## src/rtl/sram_arb.sv

```systemverilog
// rtl/sram_arb.sv - round-robin arbiter sharing one single-port SRAM port among NREQ requesters
// Supports a lock for atomic read-modify-write sequences and routes registered read data back to the issuer.
module sram_arb #(
  parameter int NREQ = 2,
  parameter int AW   = 32,
  parameter int DW   = 32
) (
  input  logic                 clk,
  input  logic                 rstn,
  input  logic [NREQ-1:0]      req_cs,
  input  logic [NREQ-1:0]      req_lock,
  input  logic [NREQ-1:0]      req_we,
  input  logic [NREQ*AW-1:0]   req_addr,
  input  logic [NREQ*DW/8-1:0] req_byte,
  input  logic [NREQ*DW-1:0]   req_di,
  output logic [NREQ-1:0]      req_busy,
  output logic [NREQ-1:0]      req_rvld,
  output logic [DW-1:0]        req_do,
  output logic                 cs,
  output logic                 we,
  output logic [AW-1:0]        addr,
  output logic [DW/8-1:0]      byte_en,
  output logic [DW-1:0]        di,
  input  logic [DW-1:0]        do_data,
  input  logic                 busy
);

  localparam int PW = (NREQ > 1) ? $clog2(NREQ) : 1;
  localparam int BW = DW / 8;

  logic [PW-1:0]   ptr_q, ptr_d;
  logic            lk_vld_q, lk_vld_d;
  logic [PW-1:0]   lk_id_q, lk_id_d;
  logic            rsp_vld_q, rsp_vld_d;
  logic [PW-1:0]   rsp_id_q, rsp_id_d;

  logic            gnt_vld;
  logic [PW-1:0]   gnt_id;
  logic [NREQ-1:0] gnt;

  // Scan downward so the last hit written is the first requester at or after ptr.
  always_comb begin
    gnt_vld = 1'b0;
    gnt_id  = '0;
    if (!busy) begin
      if (lk_vld_q) begin
        gnt_vld = req_cs[lk_id_q];
        gnt_id  = lk_id_q;
      end else begin
        for (int k = NREQ - 1; k >= 0; k--) begin
          if (req_cs[PW'((int'(ptr_q) + k) % NREQ)]) begin
            gnt_vld = 1'b1;
            gnt_id  = PW'((int'(ptr_q) + k) % NREQ);
          end
        end
      end
    end
  end

  always_comb begin
    gnt = '0;
    if (gnt_vld) gnt[gnt_id] = 1'b1;
  end

  always_comb begin
    cs      = gnt_vld;
    we      = 1'b0;
    addr    = '0;
    byte_en = '0;
    di      = '0;
    if (gnt_vld) begin
      we      = req_we[gnt_id];
      addr    = req_addr[gnt_id*AW +: AW];
      byte_en = req_byte[gnt_id*BW +: BW];
      di      = req_di[gnt_id*DW +: DW];
    end
  end

  always_comb begin
    req_busy = req_cs & ~gnt;
    req_do   = do_data;
    req_rvld = '0;
    for (int i = 0; i < NREQ; i++) begin
      req_rvld[i] = rsp_vld_q && (rsp_id_q == PW'(i));
    end
  end

  always_comb begin
    ptr_d     = ptr_q;
    lk_vld_d  = lk_vld_q;
    lk_id_d   = lk_id_q;
    rsp_vld_d = 1'b0;
    rsp_id_d  = rsp_id_q;
    if (gnt_vld) begin
      ptr_d     = (gnt_id == PW'(NREQ - 1)) ? '0 : gnt_id + 1'b1;
      lk_vld_d  = req_lock[gnt_id];
      lk_id_d   = gnt_id;
      rsp_vld_d = ~req_we[gnt_id];
      rsp_id_d  = gnt_id;
    end
  end

  always_ff @(posedge clk or negedge rstn) begin
    if (!rstn) begin
      ptr_q     <= '0;
      lk_vld_q  <= 1'b0;
      lk_id_q   <= '0;
      rsp_vld_q <= 1'b0;
      rsp_id_q  <= '0;
    end else begin
      ptr_q     <= ptr_d;
      lk_vld_q  <= lk_vld_d;
      lk_id_q   <= lk_id_d;
      rsp_vld_q <= rsp_vld_d;
      rsp_id_q  <= rsp_id_d;
    end
  end

endmodule

```

## config.mk

```make
export PLATFORM = asap7
export DESIGN_NAME = sram_arb
export DESIGN_NICKNAME = d
export VERILOG_FILES = /design/src/rtl/sram_arb.sv
export SDC_FILE = /design/constraint.sdc
export NUM_CORES = 1
export LEC_CHECK = 0
export ABC_AREA = 1
export BUFFER_PORTS_ARGS = -buffer_cell BUFx3_ASAP7_75t_R
export CAP_MARGIN = 20
export CELL_PAD_IN_SITES_DETAIL_PLACEMENT = 2
export CELL_PAD_IN_SITES_GLOBAL_PLACEMENT = 2
export CORE_MARGIN = 1
export CORE_UTILIZATION = 14
export CORNER = BC
export CTS_BUF_LIST = BUFx4_ASAP7_75t_R BUFx8_ASAP7_75t_R
export DETAILED_ROUTE_END_ITERATION = 6
export GPL_ROUTABILITY_DRIVEN = 1
export PLACE_DENSITY_LB_ADDON = 0.1
export SYNTH_ARGS = -nofsm -noshare
export SYNTH_HDL_FRONTEND = slang
export SYNTH_SLANG_ARGS = --single-unit
```

## constraint.sdc

```tcl
# times in ps, capacitances in fF
create_clock -name clk -period 210 [get_ports clk]
set_clock_uncertainty 5 [all_clocks]
set_input_delay 10.5 -clock clk [delete_from_list [all_inputs] [get_ports clk]]
set_output_delay 10.5 -clock clk [all_outputs]
set_load 5 [all_outputs]
```

Word level (Yosys, flattened, before mapping). Cells that the tools add are included.

Output and inout port bits: 106. Bits in registers: 4.

Multiplexer cells: 27. Bitwise operators: 4. $lt $le $gt $ge: 5. Shifts and indexed selects: 3. Add/subtract/negate cells: 2. Reductions and logical operators: 3.

Operator list (number): variable part select 64 x 7 -> 32 bit (2); 2-to-1 mux 32 bit (2); 2-to-1 mux 1 bit (22); variable part select 8 x 4 -> 4 bit (1); less-than comparator 1 x 3 -> 1 bit (second input constant) (2); less-than comparator 1 x 2 -> 1 bit (second input constant) (2); 2-to-1 mux 4 bit (1); logical AND 1 bit (3); adder 1 bit (second input constant) (2); AND 2 bit (1); 2-to-1 mux 2 bit (1); NOT 1 bit (2); NOT 2 bit (1); demux 1 bit (select 1 bit) (1); greater-or-equal comparator 1 bit (second input constant) (1).

Depth between registers and ports, before layout.
Depth after elaboration: 15. Gate-level depth with buffers: 9. Depth with buffers taken out: 7.

Worst setup path after synthesis. Ideal clock, no wire load.

Path kind: flip-flop to output port. Start: register lk_id_q. End: output port addr[0]. Cell stages (with the launch flop): 10. Data arrival time: 193.0 ps. Path buffers: 2. Data required time: 194.5 ps. Path slack: 1.5 ps. Cells stage by stage: DFFASRHQNx1 -> NOR2x2 -> INVx2 -> NAND2x2 -> NAND2x2 -> INVx3 -> NAND2x2 -> BUFx6f -> BUFx12f -> OAI21x1.

Longest elaborated chain between the ends: 5. Elaborated cells on any way between the ends: 8. Those cells by class: shift (1); mux (7).

Ends and longest elaborated chain: start: declaration (RTL line 33) `logic [PW-1:0] lk_id_q, lk_id_d;`; start signal: assignment (RTL line 113) `lk_id_q <= lk_id_d;`; 2-to-1 mux 1 bit (not written as such) (2 in a row) (RTL line 47) `gnt_vld = req_cs[lk_id_q];`; 2-to-1 mux 1 bit (RTL line 46) `if (lk_vld_q) begin`; 2-to-1 mux 1 bit (RTL line 45) `if (!busy) begin`; named net cs (RTL line 19) `output logic cs,`; 2-to-1 mux 32 bit (RTL line 71) `if (gnt_vld) begin`; end: declaration (RTL line 21) `output logic [AW-1:0] addr,`.

The timed path passes the listed nets, and every way through them passes these cells. The select of a mux whose other input is x is not followed.

Final worst setup path.
Start: register lk_id_q. End: output port di[15].

Longest elaborated chain between the ends: 5. Elaborated cells on any way between the ends: 8. Those cells by class: shift (1); mux (7).

Ends and longest elaborated chain: branches (longest 4 deep; another with variable part select 64 x 7 -> 32 bit); 2-to-1 mux 32 bit * (RTL line 71); end: declaration (RTL line 23) `output logic [DW-1:0] di,`.

Every way passes the cells marked *. The select of a mux whose other input is x is not followed.

==> impl_metrics.toml <==
[placed_design]
place_congestion = 0.5505
dp.final_hpwl_um = 1065
numPortBuffers = 218
place_area_um2 = 45.81

[drt]
first_iter_violations = 23
drt_wl_total_um = 1219
drc = 0
dr.pass1.iters = 3
routedWlPerCell_um = 2.008
ant_nets = 0
viasPerCell = 5.166
vias = 3136

[sta]
fin_ws_ps = -26.08
totalNegativeSetupSlack_ps = -1662
post-route-min-period_ps = 236.1
tightest_slew_ps = 40.82
rsz0062_at_grt = "true"
hold_viol = 0
fmax_ghz = 4.236
slew_headroom_pct = 87.24
period_share_pct = 112.4
setup_violations = 71
drv_slew = 0

[setup_path]
crit_path_cell_trace = "NOR2x2 > INVx2 > NAND2x2 > NAND2x2 > NOR2x2 > BUFx3 > NAND2x1 > OAI21x1 > BUFx3"
cp_num_buf_inv = 3
worstPathMaxFanout = 5
end_kind = "output pin"
critical-path-slowest-cell = "DFFASRHQNx1"
critical_path_arrival_ps = 221
required_ps = 195
cpPeakStageDelay_ps = 47
critical-path-top-delay-family = "simple AND/OR/NAND/NOR gates"
critical_path_class = "flop to output pin"
cp-start-kind = "flop"

[die]
die_x_um = 15.52
start_util_pct = 14.38
rows = 49
dieArea_um2 = 240.7
die_height_um = 15.52
top_level_ports = 283
coreArea_um2 = 177.9

[clock_network]
cts_buffers = 3
cts.sinks = 4
cts_max_level = 1
clk_latency_ps = 33
clk_pin_slew_worst_paths_ps = 8
cts_tree = "done"
clock_path_buffers = 2
root_buffer = "BUFx4"

[power]
leakagePower_nw = 34.81
power.total_mw = 1.306
power_frac_comb_pct = 92.2
p_sw_mw = 0.7041
p_int_mw = 0.6021
power.density_nw_per_um2 = 26100
p_seq_share_pct = 4.3
pwr-share-clk_pct = 3.5
netSwitchingFraction_pct = 53.90
ir_drop_v = 0.003803

[global_routing]
grt_usage_pct = 5.713
grt_start_max_net_pins = 16
grt_pass1_vias = 3471
grt_pass1_wl_um = 1765
grt-ovfl-total = 0

[finish]
finalNetCount = 688
antennaDiodeCount = 0
area_growth_pct = 95.67
design_area_um2 = 50.04
fill_cells = 1092
layout-drive-gt1-share_pct = 56.39

[logic_synthesis]
synth-seq-cells = 4
syn_inst = 290
synth.distinct_cells = 18
avgSynthCellArea_um2 = 0.08818
synth_area_um2 = 25.57
yosys_warnings = 1
yosysSeqAreaShare_pct = 5.929

[run_status]
outcome = "complete, but fails checks"
violations = "negative setup slack"

[job]
cap_violations = 0

[hold_path]
hold_path.class = "input port to async pin"
[cell usage in the layout, fill, tap and decap left out, types with 2 or more instances in the layout]
master and n:
BUFx3 227, INVx1 75, OAI21x1 69, NAND2x1 57
NAND2x2 19, BUFx6f 17, BUFx2 8, AOI21x1 6
DFFASRHQNx1 4, TIEHIx1 4, NOR2x2 3, NOR2x1 3
AO21x1 3, BUFx4 3, BUFx4f 3, INVx2 2
AND2x4 2, BUFx12f 2
[synth_stat cells]
master       number  area [um2]
INVx2             1     0.05832
NAND2x1          72       6.299
NOR2x2            2      0.2916
OAI21x1          69       8.048
BUFx2            37       2.697
NAND2x2           3      0.4374
NAND3x1           1      0.1604
DFFASRHQNx1       4       1.516
BUFx12f           1      0.2624
BUFx6f            1      0.1458
TIEHIx1           1     0.04374
AND2x2            2      0.1750
BUFx4f            7      0.8165
NOR2x1            3      0.2624
INVx1            76       3.324
INVx3             1     0.07290
AOI21x1           6      0.6998
AO21x1            3      0.2624
[final cells by class]
cell class              count  area (um2)  share of cell area (%)
multi-input cells         163       17.92                   35.81
well taps                  98       2.858                   5.711
inverters                  78       3.470                   6.935
tie cells                   4      0.1750                  0.3497
clock buffers               3      0.3062                  0.6119
repair buffers            257       23.79                   47.55
flip-flops and latches      4       1.516                   3.030
[what timing repair did]
item	CTS	global route
setup endpoints to repair	71	71
setup buffers	4	3
pin swaps	0	8
endpoints found under the hold margin	6	0
hold buffers	8	0
gates cloned	1	7
resized for setup	9	39
[path summary, 6_finish.rpt]
path	startpoint	endpoint	slack, ps	cells after the start
worst max-delay path	lk_id_q	di[15]	-26	9
worst min-delay path	rstn	ptr_q	0.7	4
worst max register to register	lk_vld_q	lk_vld_q	5	10
worst min register to register	ptr_q	ptr_q	45	2
max in group asynchronous	rstn	lk_id_q	189	4
min in group clk	req_lock[1]	lk_vld_q	1	4
[per-layer routing]
layer	vias to the layer above	routed length, um	global-route usage [%]
M1	1260	-	-
M5	18	162	4.184
M3	262	506	10.32
M4	167	194	4.594
M7	-	0	0
M2	1429	353	9.199
M6	0	2	0.2890
[worst register-to-register path, stage delays in order, from the launching register on]
cell and delay (ps):
DFFASRHQNx1 48, NOR2x2 14, INVx2 11, NAND2x2 11
NAND2x2 15, NOR2x2 21, BUFx12f 20, BUFx6f 16
AOI21x1 9, NAND2x1 8, BUFx2 13
[power by group through the flow]
stage                     Sequential (mW)  Combinational [mW]  Clock (mW)
after floorplan                    0.0607               0.698           0
after global placement             0.0563                1.07           0
after detailed placement           0.0568                1.07           0
after CTS                          0.0564                1.12      0.0460
after global routing               0.0571                1.26      0.0477
final                              0.0562                1.20      0.0455
[state kept, by name, summed over array words and instances, names as in the netlist]
register	cells
lk_id_q	1
rsp_vld_q	1
ptr_q	1
lk_vld_q	1
[stage by stage]
stage	utilization (%)	hold slack, ps	setup slack [ps]	cells
final	28.13	0.7072	-26.08	607
after detailed placement	25.75	0.6516	5.727	581
after global routing	28.13	1.626	-36.08	607
after global placement	25.75	-0.1393	8.428	581
after CTS	26.69	0.6746	-27.67	597
after floorplan	-	-11.40	1.493	293
[cell families after synthesis]
family / count (synthesis) / synth area share, %
flip-flops: 4 / 5.929
AND/OR/NAND/NOR: 83 / 29.82
other: 1 / 0.1710
AO/OA/AOI/OAI: 78 / 35.23
buffers and inverters: 124 / 28.85
(Power assumes the default switching activity.)
